[config.mk]
export PLATFORM = asap7
export DESIGN_NAME = add_share_arbiter_flat
export DESIGN_NICKNAME = d
export VERILOG_FILES = /design/src/rtl/add_share_if.sv /design/src/rtl/add_share_arbiter.sv /design/src/flat_wrapper.sv
export SDC_FILE = /design/constraint.sdc
export NUM_CORES = 1
export LEC_CHECK = 0
export ABC_AREA = 1
export BUFFER_PORTS_ARGS = -buffer_cell BUFx4_ASAP7_75t_R
export CAP_MARGIN = 15
export CORE_MARGIN = 3
export CORE_UTILIZATION = 54
export CORNER = BC
export CTS_BUF_LIST = BUFx16f_ASAP7_75t_R
export DETAILED_ROUTE_END_ITERATION = 16
export MAX_ROUTING_LAYER = M5
export PLACE_DENSITY = 0.82
export SYNTH_ARGS = -nofsm -noshare
export SYNTH_HDL_FRONTEND = slang
export SYNTH_SLANG_ARGS = --single-unit
[constraint.sdc]
# times in ps, capacitances in fF
create_clock -name clk -period 371 [get_ports clk]
set_input_delay 0 -clock clk [delete_from_list [all_inputs] [get_ports clk]]
set_output_delay 0 -clock clk [all_outputs]
set_load 1 [all_outputs]
[src/rtl/add_share_if.sv]
// add_share_if: bundle between the four clients and the shared-adder arbiter.
//   req       : per-requester request (client -> arbiter)
//   a_bus     : operand A, requester i on [i*N +: N] (client -> arbiter)
//   b_bus     : operand B, same packing (client -> arbiter)
//   gnt       : one-hot grant pulse (arbiter -> client)
//   rsp_valid : result valid pulse (arbiter -> client)
//   rsp_id    : owner of the current result (arbiter -> client)
//   sum_out   : registered sum (arbiter -> client)
//   cout_out  : registered carry-out (arbiter -> client)
interface add_share_if #(parameter int N = 8);
  logic [3:0]     req;
  logic [4*N-1:0] a_bus;
  logic [4*N-1:0] b_bus;
  logic [3:0]     gnt;
  logic           rsp_valid;
  logic [1:0]     rsp_id;
  logic [N-1:0]   sum_out;
  logic           cout_out;

  modport master (output req, a_bus, b_bus,
                  input  gnt, rsp_valid, rsp_id, sum_out, cout_out);
  modport slave  (input  req, a_bus, b_bus,
                  output gnt, rsp_valid, rsp_id, sum_out, cout_out);
endinterface

[src/rtl/add_share_arbiter.sv]
// add_share_arbiter: round-robin arbiter sharing one N-bit ripple-carry adder
// among four requesters. A grant latches the winner's operands; the next cycle
// the sum/carry are registered and returned with the winner's ID.
//   clk : clock, rising edge
//   rst : synchronous active-high reset
//   bus : add_share_if.slave (req/a_bus/b_bus in; gnt/rsp_* /sum_out/cout_out out)
// Optional: define ADD_SHARE_SAT_EN to saturate sum_out to all ones on carry-out
// (cout_out still reports the raw carry).

module add_share_fa (
  input  logic a,
  input  logic b,
  input  logic ci,
  output logic s,
  output logic co
);
  assign s  = a ^ b ^ ci;
  assign co = (a & b) | (ci & (a ^ b));
endmodule

module add_share_arbiter #(
  parameter int N = 8
) (
  input  logic        clk,
  input  logic        rst,
  add_share_if.slave  bus
);
  typedef enum logic [1:0] {IDLE, CALC, RESP} state_t;

  state_t       state_q, state_d;
  logic [N-1:0] opa_q, opa_d, opb_q, opb_d;
  logic [1:0]   win_q, win_d, ptr_q, ptr_d;
  logic [3:0]   gnt_q, gnt_d;
  logic         vld_q, vld_d;
  logic [1:0]   id_q, id_d;
  logic [N-1:0] sum_q, sum_d;
  logic         cout_q, cout_d;

  // unpack per-requester operand slices
  logic [N-1:0] a_sl [4];
  logic [N-1:0] b_sl [4];
  for (genvar i = 0; i < 4; i++) begin : g_sl
    assign a_sl[i] = bus.a_bus[i*N +: N];
    assign b_sl[i] = bus.b_bus[i*N +: N];
  end

  // shared ripple-carry adder, carry-in tied low
  logic [N:0]   c;
  logic [N-1:0] sum_w;
  assign c[0] = 1'b0;
  for (genvar i = 0; i < N; i++) begin : g_fa
    add_share_fa u_fa (
      .a (opa_q[i]),
      .b (opb_q[i]),
      .ci(c[i]),
      .s (sum_w[i]),
      .co(c[i+1])
    );
  end

  // round-robin pick: scan from ptr upward; iterate the offsets downward so
  // the nearest requester is the last (winning) assignment
  logic [1:0] win_w, idx;
  always_comb begin
    win_w = ptr_q;
    idx   = ptr_q;
    for (int k = 3; k >= 0; k--) begin
      idx = ptr_q + 2'(k);
      if (bus.req[idx]) win_w = idx;
    end
  end

  always_comb begin
    state_d = state_q;
    opa_d   = opa_q;
    opb_d   = opb_q;
    win_d   = win_q;
    ptr_d   = ptr_q;
    gnt_d   = '0;
    vld_d   = 1'b0;
    id_d    = id_q;
    sum_d   = sum_q;
    cout_d  = cout_q;
    case (state_q)
      IDLE, RESP: begin
        if (|bus.req) begin
          gnt_d   = 4'b0001 << win_w;
          win_d   = win_w;
          opa_d   = a_sl[win_w];
          opb_d   = b_sl[win_w];
          ptr_d   = win_w + 2'd1;
          state_d = CALC;
        end else begin
          state_d = IDLE;
        end
      end
      CALC: begin
`ifdef ADD_SHARE_SAT_EN
        sum_d   = c[N] ? '1 : sum_w;
`else
        sum_d   = sum_w;
`endif
        cout_d  = c[N];
        id_d    = win_q;
        vld_d   = 1'b1;
        state_d = RESP;
      end
      default: state_d = IDLE;
    endcase
  end

  always_ff @(posedge clk) begin
    if (rst) begin
      state_q <= IDLE;
      opa_q   <= '0;
      opb_q   <= '0;
      win_q   <= '0;
      ptr_q   <= '0;
      gnt_q   <= '0;
      vld_q   <= 1'b0;
      id_q    <= '0;
      sum_q   <= '0;
      cout_q  <= 1'b0;
    end else begin
      state_q <= state_d;
      opa_q   <= opa_d;
      opb_q   <= opb_d;
      win_q   <= win_d;
      ptr_q   <= ptr_d;
      gnt_q   <= gnt_d;
      vld_q   <= vld_d;
      id_q    <= id_d;
      sum_q   <= sum_d;
      cout_q  <= cout_d;
    end
  end

  assign bus.gnt       = gnt_q;
  assign bus.rsp_valid = vld_q;
  assign bus.rsp_id    = id_q;
  assign bus.sum_out   = sum_q;
  assign bus.cout_out  = cout_q;
endmodule

[src/flat_wrapper.sv]
// flat-port wrapper written by rule: the top's interface ports become plain ports
module add_share_arbiter_flat 
#(
  parameter int N = 8
)
  (clk, rst, bus_req, bus_a_bus, bus_b_bus, bus_gnt, bus_rsp_valid, bus_rsp_id, bus_sum_out, bus_cout_out);
  add_share_if #(.N(N)) bus_i ();
  input  logic clk;
  input  logic rst;
  input wire logic [$bits(bus_i.req)-1:0] bus_req;
  input wire logic [$bits(bus_i.a_bus)-1:0] bus_a_bus;
  input wire logic [$bits(bus_i.b_bus)-1:0] bus_b_bus;
  output wire logic [$bits(bus_i.gnt)-1:0] bus_gnt;
  output wire logic [$bits(bus_i.rsp_valid)-1:0] bus_rsp_valid;
  output wire logic [$bits(bus_i.rsp_id)-1:0] bus_rsp_id;
  output wire logic [$bits(bus_i.sum_out)-1:0] bus_sum_out;
  output wire logic [$bits(bus_i.cout_out)-1:0] bus_cout_out;
  assign bus_i.req = bus_req;
  assign bus_i.a_bus = bus_a_bus;
  assign bus_i.b_bus = bus_b_bus;
  assign bus_gnt = bus_i.gnt;
  assign bus_rsp_valid = bus_i.rsp_valid;
  assign bus_rsp_id = bus_i.rsp_id;
  assign bus_sum_out = bus_i.sum_out;
  assign bus_cout_out = bus_i.cout_out;
  add_share_arbiter #(.N(N)) u_core (.clk(clk), .rst(rst), .bus(bus_i));
endmodule
==> results of run 1 <==
-- where the power goes --
group          switching [mW]  leakage (nW)  internal, mW
clock network          0.0671          1.74         0.126
registers              0.0273          6.14         0.235
logic                   0.402          26.3         0.257
-- flip-flops by register name, indices dropped and copies added (netlist names) --
signal,flops
u_core.opb_q,8
u_core.bus.rsp_valid,1
u_core.bus.cout_out,1
u_core.bus.sum_out,8
u_core.ptr_q,2
u_core.win_q,2
u_core.bus.gnt,4
u_core.state_q,2
u_core.opa_q,8
u_core.bus.rsp_id,2
-- area by class of cell --
type / instances / area, µm²
Multi-Input combinational cell: 211 / 25.0
Fill cell: 372 / 17.5
Timing Repair Buffer: 123 / 11.6
Sequential cell: 38 / 11.1
Inverter: 91 / 4.01
Tap cell: 62 / 1.81
Clock buffer: 5 / 1.60
Clock inverter: 3 / 0.190
-- Yosys cell counts (all sizes together) --
| cell | number |
|---|---|
| AND2 | 18 |
| OA21 | 1 |
| XNOR2 | 1 |
| AOI21 | 20 |
| FA | 7 |
| AND3 | 1 |
| NOR2 | 35 |
| BUF | 13 |
| OR4 | 1 |
| NOR3 | 32 |
| OAI21 | 14 |
| INV | 91 |
| NAND2 | 44 |
| NAND3 | 19 |
| OR2 | 1 |
| DFFHQN | 38 |
| XOR2 | 2 |
| AO21 | 2 |
| AO32 | 1 |
| OA211 | 12 |
-- kinds of logic (layout without fill, tap and decap cells) --
logic type,after synthesis,after routing,share of synthesized area [%]
AOI/OAI and AO/OA,50,50,13.9
xor gates and xnor gates,3,3,1.16
adders and majority gates,7,7,3.45
buffers and inverters,104,222,13.0
DFF,38,38,26.8
and+or+nand+nor,151,151,41.8
-- metal layers --
layer,wire (µm),part of all wire (%),track usage [%]
M7,0,0,-
M6,0,0,-
M5,78,8.1,3.10
M4,168,17,4.65
M3,392,41,9.32
M2,325,34,10.4
-- how the worst max path moves through the flow --
| stage | end | slack [ps] |
|---|---|---|
| global route | u_core.opb_q[6] | 41 |
| floorplan | u_core.bus.sum_out[7] | 77 |
| detailed placement | u_core.opb_q[6] | 63 |
| CTS | u_core.opb_q[6] | 53 |
| finish | u_core.opb_q[6] | 49 |
| global placement | u_core.opa_q[7] | 67 |
-- per-stage QoR --
step | util (%) | setup slack [ps] | power (mW) | instance area, µm² | hold slack (ps)
CTS | 75.9 | 53.0 | 1.12 | 55.2 | 1.89
detailed placement | 70.0 | 62.7 | 0.878 | 51.0 | 17.2
finish | 75.9 | 49.4 | 1.11 | 55.2 | 3.34
floorplan | - | 77.3 | 0.798 | 41.4 | -3.60
global route | 75.9 | 41.2 | 1.15 | 55.2 | 2.27
global placement | 70.0 | 67.3 | 0.870 | 51.0 | 17.1
-- worst max-delay path, cell delays in order (launching register included) --
cell      delay [ps]
DFFHQNx1          67
BUFx3             27
AND2x2            19
OAI21x1           13
NAND2x1           19
INVx1             10
AOI21x1           14
OAI21x1           12
NAND2x2           41
NOR2x2            43
NAND2x1           21
NAND3x1            9
BUFx2             14
==> results.md, run 1 <==
- Status: completed
- Number of global-route vias before repair: 2940
- Final period util: between 80% and 90%
- Fin. Hold Viols: 0
- Max_cap viols: 0
- Power Dens Cells: 20200 nW/µm²
- Element type at the critical path start: flip-flop
- Hold endpoint: u_core.opb_q[7]
- Hold Path Class: primary input to flip-flop
- Slew HR: roughly 53%
- Total Wirelength: 964 µm
- Post-DRT Antenna Nets: 0
- DP HPWL: 818 µm
- Setup TNS: 0 ps
- Critical Path AT: 348 ps
- Number of placement rows: 31
- Die Height: 14.8 µm
- Hold_sp: bus_b_bus[31]
- Area delta synth->final: 33.3%
- Total CTS buffers: 5
- Initial Utilization: 56.9%
- First-pass GRT wire length: 1.51 mm
- GRT overflow: 0
- Avg Vias per Cell: approximately 5.7
- Antenna Cells: 0
- Post-Layout Cell Count: 533
- Yosys top cell by area: DFFHQNx1
- Skew final: approximately 1.7 ps
- Clock-pin slew of the registers on the worst-case setup and hold paths: 9 ps
- CP Launch Point: u_core.ptr_q[0]
- Fmax: 3110 MHz
- Mapped Area: 41.4 µm²
- Reg-to-Reg End: u_core.opb_q[6]
- Clk sinks: 38
- Clock Latency Late Sink: 31 ps
- Count of final max-slew check failures: 0
- Syn Area/Cell: 0.117 µm²
- Synth cell types: 27
- Worst path required time: 398 ps
- Period minus WS final: about 320 ps
- Cts hold-fix bufs: 34
- Total leakage power: 34.1 nW
- H-tree depth: 2
- GR Util All Layers: 7.18%
- Avg WL per Cell: 1.81 µm
- Die area: around 220 µm²
- Final setup fails: 0
- IO Port Bufs: 85
- Synth Net Count: 430
- Largest net degree at the start of global routing: 25
- Commonest non-fill, non-tap cell in the layout: INVx1
- Ranking of synthesized cells by area: DFFHQNx1, NOR3x1, INVx1, NAND2x1, NOR2x1
- Via count: 3024
- Setup Buffers After CTS: 0
- RSZ-0062 raised after global routing: false
- Worst Setup Path Type: flip-flop to flip-flop
- DRT Pass-1 Iters: 2
- Fraction of layout cells with a size suffix above 1: 36.7%
- Worst Max-Slew Pin Slew: 150 ps
- Synthesis Warnings: 1
- CP endpoint kind: flip-flop
- Drt drc: 0
- Post-cts sizing count: 0
- Crit Path Max Fanout: 15
- Sequential cell area fraction in the yosys report: 26.8%
- FF-to-FF path depth: 12
- Nets: approximately 550
- Hold Path Depth: 4
- Yosys top cell area share: 26.8%
- Routability cong.: 0.598
- Most frequent cells in the layout: INVx1, BUFx4, NAND2x1
- Core ar.: a little over 70 µm²
- Die X: 14.8 µm
- CTS tree: built
- Internal reg-to-reg setup slack: between 40 and 50 ps
- IO Pins: 86
- Inst Count DP: 491
- CTS max path bufs: 2
- Mapped Cells: 353
- Starting DRT DRC Count: 29
- Root Driver: BUFx16f
- Critical R2R Launch: u_core.ptr_q[0]
- Peak VDD IR: around 5.8 mV
- Flops & latches, synth: 38
Note: power is estimated with default switching activity, not from simulation.
==> inputs of run 2 (changes only) <==
--- a/config.mk
+++ b/config.mk
@@ -17,4 +17,6 @@
 export PLACE_DENSITY = 0.82
 export SYNTH_ARGS = -nofsm -noshare
 export SYNTH_HDL_FRONTEND = slang
+export SYNTH_HIERARCHICAL = 1
+export SYNTH_MINIMUM_KEEP_SIZE = 0
 export SYNTH_SLANG_ARGS = --single-unit
==> results.md, run 2 <==
- Hold Path Depth: 4 (unchanged)
- Die Height: 14.7 µm (-0.27%)
- Simple-gate area share of the yosys netlist: 24.8% (-17 points)
- Area delta synth->final: 29.2%
- Worst Max-Slew Pin Slew: 148 ps (-1.84 ps)
- Critical path's top delay family: adder cells
- Critical Path AT: 373 ps (+25 ps)
- Period minus WS final: 353 ps (+31.1 ps)
- Status: completed
- Ys async rst share: 0% (unchanged)
- Post-DRT Antenna Nets: 0 (unchanged)
- Total Wirelength: 917 µm (-4.9%)
- Final period util: 95.1% (+8.4 points)
- Commonest non-fill, non-tap cell in the layout: INVx1
- Largest net degree at the start of global routing: 25 (unchanged)
- Most Used Layer, Global Route: M3
- Element type at the critical path start: flip-flop
- Sequential cell area fraction in the yosys report: 27.0% (+0.25 points)
- Clk sinks: 38 (unchanged)
- CTS max path bufs: 2 (unchanged)
- Worst Setup Path Type: flip-flop to flip-flop
- Yosys top cell by area: DFFHQNx1
- Die area: 217 µm² (-0.54%)
- Buf/Inv on CP: 9 (+6)
- Starting DRT DRC Count: 62 (+110%)
- Filler cells: 393 (+5.6%)
- Count of final max-slew check failures: 0 (unchanged)
- Skew final: 2.28 ps (+0.591 ps)
- IO Pins: 86 (unchanged)
- FF-to-FF path depth: 18 (+6)
- Ranking of synthesized cells by area: DFFHQNx1, OAI21x1, NAND2x1, INVx1, AOI21x1
- Setup TNS: 0 ps (unchanged)
- Grt M3 use: 9.92% (+0.60 points)
- Synth cell types: 28 (+3.7%)
- Hold_sp: bus_a_bus[24]
- Synth Flop Type: DFFHQNx1
- Power Dens Cells: 24600 nW/µm² (+22%)
- Hold endpoint: u_core/opa_q[0]
- Clock Latency Late Sink: 32 ps (about the same)
- Final setup fails: 0 (unchanged)
- Flops & latches, synth: 38 (unchanged)
- H-tree depth: 2 (unchanged)
- Fmax: 2840 MHz (-8.8%)
- GRT overflow: 0 (unchanged)
- CP endpoint kind: flip-flop
- Post-cts sizing count: 0 (unchanged)
- IO Port Bufs: 85 (unchanged)
- Total CTS buffers: 5 (unchanged)
- Setup ws final: 18.3 ps (-31.1 ps)
- Syn Area/Cell: 0.108 µm² (-8.0%)
- Yosys top cell area share: 27.0% (+0.25 points)
- Worst path required time: 392 ps (-6 ps)
- Setup Buffers After CTS: 0 (unchanged)
- RSZ-0062 raised after global routing: false
- Number of global-route vias before repair: 3007 (+2.3%)
- Max_cap viols: 0 (unchanged)
- Antenna Cells: 0 (unchanged)
- Largest family of logic cells by synthesized area: compound AO/OA/AOI/OAI gates
- XOR/XNOR share of the synthesized area: 0.391% (-0.77 points)
- Avg WL per Cell: 1.73 µm (-4.2%)
- Reg-to-Reg End: u_core/bus.sum_out[7]
- Die X: 14.7 µm (-0.27%)
- Peak VDD IR: 7.90 mV (+35%)
- Pre-CTS setup slack: 16.7 ps (-46.0 ps)
- Drt drc: 0 (unchanged)
- Nets: 544 (-0.55%)
- Initial Utilization: 56.4% (-0.52 points)
- DRT Pass-1 Iters: 2 (unchanged)
- Fin. Hold Viols: 0 (unchanged)
- Avg Vias per Cell: 5.65 (-0.38%)
- M2 Usage GRT: 9.41% (-1.0 points)
- Number of placement rows: 31 (unchanged)
- Routability cong.: 0.571 (-4.5%)
- Critical R2R Launch: u_core/opb_q[0]
- Root Driver: BUFx16f
- GR Util All Layers: 6.94% (-0.25 points)
- Slowest cell on the critical path: FAx1
- Total leakage power: 33.0 nW (-3.2%)
- Max stage delay on crit path: 47 ps (-20 ps)
- Adder-cell share of the synthesized area: 3.98% (+0.53 points)
- Post-Layout Cell Count: 529 (-0.75%)
- Crit Path Max Fanout: 2 (-13)
- Total power: 1.31 mW (+17%)
- Synth top cells by count: INVx1, OAI21x1, NAND2x1, DFFHQNx1, NOR2x1
- Inst Count DP: 515 (+4.9%)
- Hold Path Class: primary input to flip-flop
- Most frequent cells in the layout: INVx1, BUFx4, OAI21x1
- Fraction of layout cells with a size suffix above 1: 35.1% (-1.6 points)
- First-pass GRT wire length: 1.48 mm (-1.6%)
- Slew HR: 53.8% (+0.57 points)
- Clock-pin slew of the registers on the worst-case setup and hold paths: 8 ps (about the same)
- Most frequent cell after synthesis: INVx1
- CTS tree: built
- Post-synthesis compound-gate area fraction: 28.0% (+14 points)
- Mapped Cells: 380 (+7.6%)
- Worst path cell trace: INVx1 > FAx1 > INVx3 > FAx1 > INVx3 > FAx1 > INVx3 > FAx1 > INVx3 > FAx1 > INVx3 > FAx1 > INVx3 > FAx1 > INVx3 > FAx1 > INVx3 > OA211x2
- Core ar.: 72.8 µm² (unchanged)
- Synth Net Count: 458 (+6.5%)
- M4 Usage GRT: 3.21% (-1.4 points)
- Internal reg-to-reg setup slack: 18 ps (-31 ps)
- Final core occ: 72.9% (-3.0 points)
- Mapped Area: 41.0 µm² (-0.91%)
- Cts hold-fix bufs: 6 (-82%)
- Synthesis Warnings: 41 (+40)
- DP HPWL: 787 µm (-3.8%)
- Via count: 2990 (-1.1%)
run 2: final cells by class:
class	instances	area [µm²]	area share, %
multi-input cells	219	23.4	44.2
inverters	103	4.99	9.40
well taps	62	1.81	3.41
tie cells	1	0.0437	0.0825
repair buffers	98	9.90	18.7
clock buffers	5	1.60	3.02
clock inverters	3	0.160	0.302
flip-flops and latches	38	11.1	20.9
run 2: per-layer routing:
| layer | part of all wire [%] | routed length, µm | vias to the layer above |
|---|---|---|---|
| M7 | 0 | 0 | - |
| M6 | 0 | 0 | 0 |
| M5 | 12 | 114 | 0 |
| M4 | 12 | 113 | 63 |
| M3 | 44 | 404 | 141 |
| M2 | 31 | 285 | 1489 |
| M1 | - | - | 1297 |
run 2: worst min-delay path, cell delays in order:
cell and delay (ps):
BUFx4 16, AO21x1 14, AOI21x1 7, NAND2x1 5
run 2: through the flow:
step	area (µm²)	hold slack, ps
2_1_floorplan	41.0	-3.60
3_3_place_gp	50.6	16.9
5_1_grt	53.0	0.695
4_1_cts	53.0	0.235
6_report	53.0	0.341
3_5_place_dp	50.8	17.1
run 2: worst max path at each step:
stage / slack, ps / depth (start not counted) / to / startpoint
floorplan: 32 / 18 / u_core/bus.sum_out[7] / u_core/opb_q[0]
detailed placement: 17 / 18 / u_core/bus.sum_out[7] / u_core/opb_q[0]
global route: 4 / 18 / u_core/bus.sum_out[7] / u_core/opb_q[0]
finish: 18 / 18 / u_core/bus.sum_out[7] / u_core/opb_q[0]
CTS: 16 / 18 / u_core/bus.sum_out[7] / u_core/opb_q[0]
global placement: 26 / 18 / u_core/bus.sum_out[7] / u_core/opb_q[0]
run 2: cells by family (layout without fill, tap and decap cells):
logic type / after synthesis / in the layout
buf+inv: 122 / 209
other cells: 1 / 1
simple gates: 109 / 109
fa+ha+maj: 8 / 8
compound gates: 101 / 101
xor+xnor: 1 / 1
flops: 38 / 38
run 2: power breakdown:
part	switching, mW	internal, mW
combinational	0.524	0.335
clock	0.0652	0.125
sequential	0.0190	0.237
==> inputs of run 3 (changes only) <==
--- a/config.mk
+++ b/config.mk
@@ -8,13 +8,13 @@
 export ABC_AREA = 1
 export BUFFER_PORTS_ARGS = -buffer_cell BUFx4_ASAP7_75t_R
 export CAP_MARGIN = 15
-export CORE_MARGIN = 3
-export CORE_UTILIZATION = 54
+export CORE_UTILIZATION = 45
 export CORNER = BC
 export CTS_BUF_LIST = BUFx16f_ASAP7_75t_R
 export DETAILED_ROUTE_END_ITERATION = 16
 export MAX_ROUTING_LAYER = M5
-export PLACE_DENSITY = 0.82
+export PLACE_DENSITY = 0.71
+export SETUP_SLACK_MARGIN = 20.0
 export SYNTH_ARGS = -nofsm -noshare
 export SYNTH_HDL_FRONTEND = slang
 export SYNTH_HIERARCHICAL = 1
==> results.md, run 3 (same netlist as run 2, synthesis figures left out) <==
- Status: completed
- Worst path cell trace: INVx1 > FAx1 > INVx3 > FAx1 > INVx3 > FAx1 > INVx3 > FAx1 > INVx3 > FAx1 > INVx3 > FAx1 > INVx3 > FAx1 > INVx3 > FAx1 > INVx3 > OA211x2
- Nets: 548 (+0.74%)
- Area delta synth->final: 30.7%
- GRT overflow: 0 (unchanged)
- Worst Max-Slew Pin Slew: 147 ps (-0.870 ps)
- Total power: 1.32 mW (+0.86%)
- CTS max path bufs: 2 (unchanged)
- Die Height: 11.6 µm (-22%)
- Final period util: 95.1% (about the same)
- Worst setup path end: u_core/bus.sum_out[7]
- Skew final: 2.16 ps (-0.123 ps)
- GR Util All Layers: 9.80% (+2.9 points)
- Max_cap viols: 0 (unchanged)
- DP HPWL: 622 µm (-21%)
- Fraction of layout cells with a size suffix above 1: 35.9% (+0.76 points)
- Total Wirelength: 771 µm (-16%)
- Clock Latency Late Sink: 32 ps (about the same)
- Power Dens Cells: 24500 nW/µm² (-0.29%)
- Starting DRT DRC Count: 47 (-24%)
- Routability cong.: 0.545 (-4.5%)
- Avg Vias per Cell: 5.56 (-1.6%)
- CTS tree: built
- Post-cts sizing count: 0 (unchanged)
- IO Port Bufs: 85 (unchanged)
- Core ar.: 89.8 µm² (+23%)
- IO Pins: 86 (unchanged)
- H-tree depth: 2 (unchanged)
- Setup TNS: 0 ps (unchanged)
- Initial Utilization: 45.7% (-11 points)
- Max stage delay on crit path: 45 ps (-2 ps)
- Inst Count DP: 523 (+1.6%)
- Routed wl M3: 383 µm (-5.2%)
- CP Launch Point: u_core/opb_q[0]
- Clk sinks: 38 (unchanged)
- Number of global-route vias before repair: 3028 (+0.70%)
- Most frequent cells in the layout: INVx1, BUFx4, OAI21x1
- Drt drc: 0 (unchanged)
- Antenna Cells: 0 (unchanged)
- Count of final max-slew check failures: 0 (unchanged)
- Setup ws final: 18.3 ps (-0.0464 ps)
- CP endpoint kind: flip-flop
- Peak VDD IR: 9.48 mV (+20%)
- Die X: 11.6 µm (-22%)
- Crit Path Max Fanout: 2 (unchanged)
- Reg-to-Reg End: u_core/bus.sum_out[7]
- Setup Buffers After CTS: 0 (unchanged)
- Internal reg-to-reg setup slack: 18 ps (about the same)
- Commonest non-fill, non-tap cell in the layout: INVx1
- Critical R2R Launch: u_core/opb_q[0]
- Clock-pin slew of the registers on the worst-case setup and hold paths: 9 ps (about the same)
- M2 WL: 283 µm (-0.70%)
- Die area: 133 µm² (-38%)
- Period minus WS final: 353 ps (+0.0464 ps)
- Root Driver: BUFx16f
- Largest net degree at the start of global routing: 25 (unchanged)
- Critical Path AT: 373 ps (about the same)
- First-pass GRT wire length: 1.33 mm (-10%)
- Number of placement rows: 35 (+13%)
- Post-DRT Antenna Nets: 0 (unchanged)
- Total leakage power: 33.3 nW (+0.81%)
- Total CTS buffers: 5 (unchanged)
- Fin. Hold Viols: 0 (unchanged)
- Final setup fails: 0 (unchanged)
- Fmax: 2830 MHz (about the same)
- DRT Pass-1 Iters: 4 (+2)
- Slowest cell on the critical path: FAx1
- Worst path required time: 392 ps (about the same)
- Top Metal Used: M5
- Element type at the critical path start: flip-flop
- Pre-CTS setup slack: 18.7 ps (+1.99 ps)
- Final core occ: 59.7% (-13 points)
- Post-Layout Cell Count: 541 (+2.3%)
- RSZ-0062 raised after global routing: true
- Via count: 3009 (+0.64%)
- Avg WL per Cell: 1.43 µm (-18%)
- Hold Path Class: primary input to flip-flop
- FF-to-FF path depth: 18 (unchanged)
- Slew HR: 54.1% (+0.27 points)
- Worst Setup Path Type: flip-flop to flip-flop
- WL M4: 50 µm (-56%)
==> run 3: per-layer routing <==
| layer | vias up | GRT usage [%] |
|---|---|---|
| M1 | 1305 | - |
| M2 | 1519 | 16.2 |
| M3 | 128 | 15.1 |
| M4 | 57 | 2.14 |
| M5 | 0 | 3.33 |
| M6 | 0 | - |
| M7 | - | - |
==> run 3: timing repair <==
item,in CTS,in global routing
gates cloned,0,0
hold buffers,8,2
pin swaps,2,0
endpoints found under the setup margin,1,1
endpoints found under the hold margin,8,2
==> run 3: area by class of cell <==
type | instances | area, µm²
inverter | 103 | 4.99
clock buffer | 5 | 1.60
tie | 1 | 0.0437
sequential | 38 | 11.1
clock inverter | 3 | 0.248
tap | 70 | 2.04
fill | 527 | 36.2
multi-input combinational | 219 | 23.4
timing repair buffer | 102 | 10.2
==> run 3: worst min-delay path by stage <==
stage	cells past startpoint	slack [ps]	to	startpoint
after floorplan	1	-4	u_core/bus.rsp_valid	rst
after global placement	2	17	u_core/bus.rsp_valid	rst
after detailed placement	2	17	u_core/bus.rsp_valid	rst
after CTS	4	0.04	u_core/opb_q[1]	bus_b_bus[25]
after global routing	5	0.06	u_core/opb_q[5]	bus_b_bus[21]
final	5	0.5	u_core/opb_q[2]	bus_b_bus[18]
==> run 3: worst max-delay path: cells and delay by family (launching register included) <==
family,cells,cell delay [ps]
buffers and inverters,9,78
AOI/OAI and AO/OA,1,19
DFF,1,35
adders and majority gates,8,207
==> run 3: through the flow <==
step / instance area [µm²] / hold WS, ps
after floorplan: 41.0 / -3.60
after global placement: 50.9 / 16.7
after detailed placement: 51.1 / 17.0
after CTS: 53.5 / 0.0403
after global routing: 53.6 / 0.0633
final: 53.6 / 0.461
==> run 3: report_power, final <==
group          switching, mW  internal [mW]
clock network         0.0715          0.127
registers             0.0186          0.237
logic                  0.526          0.336
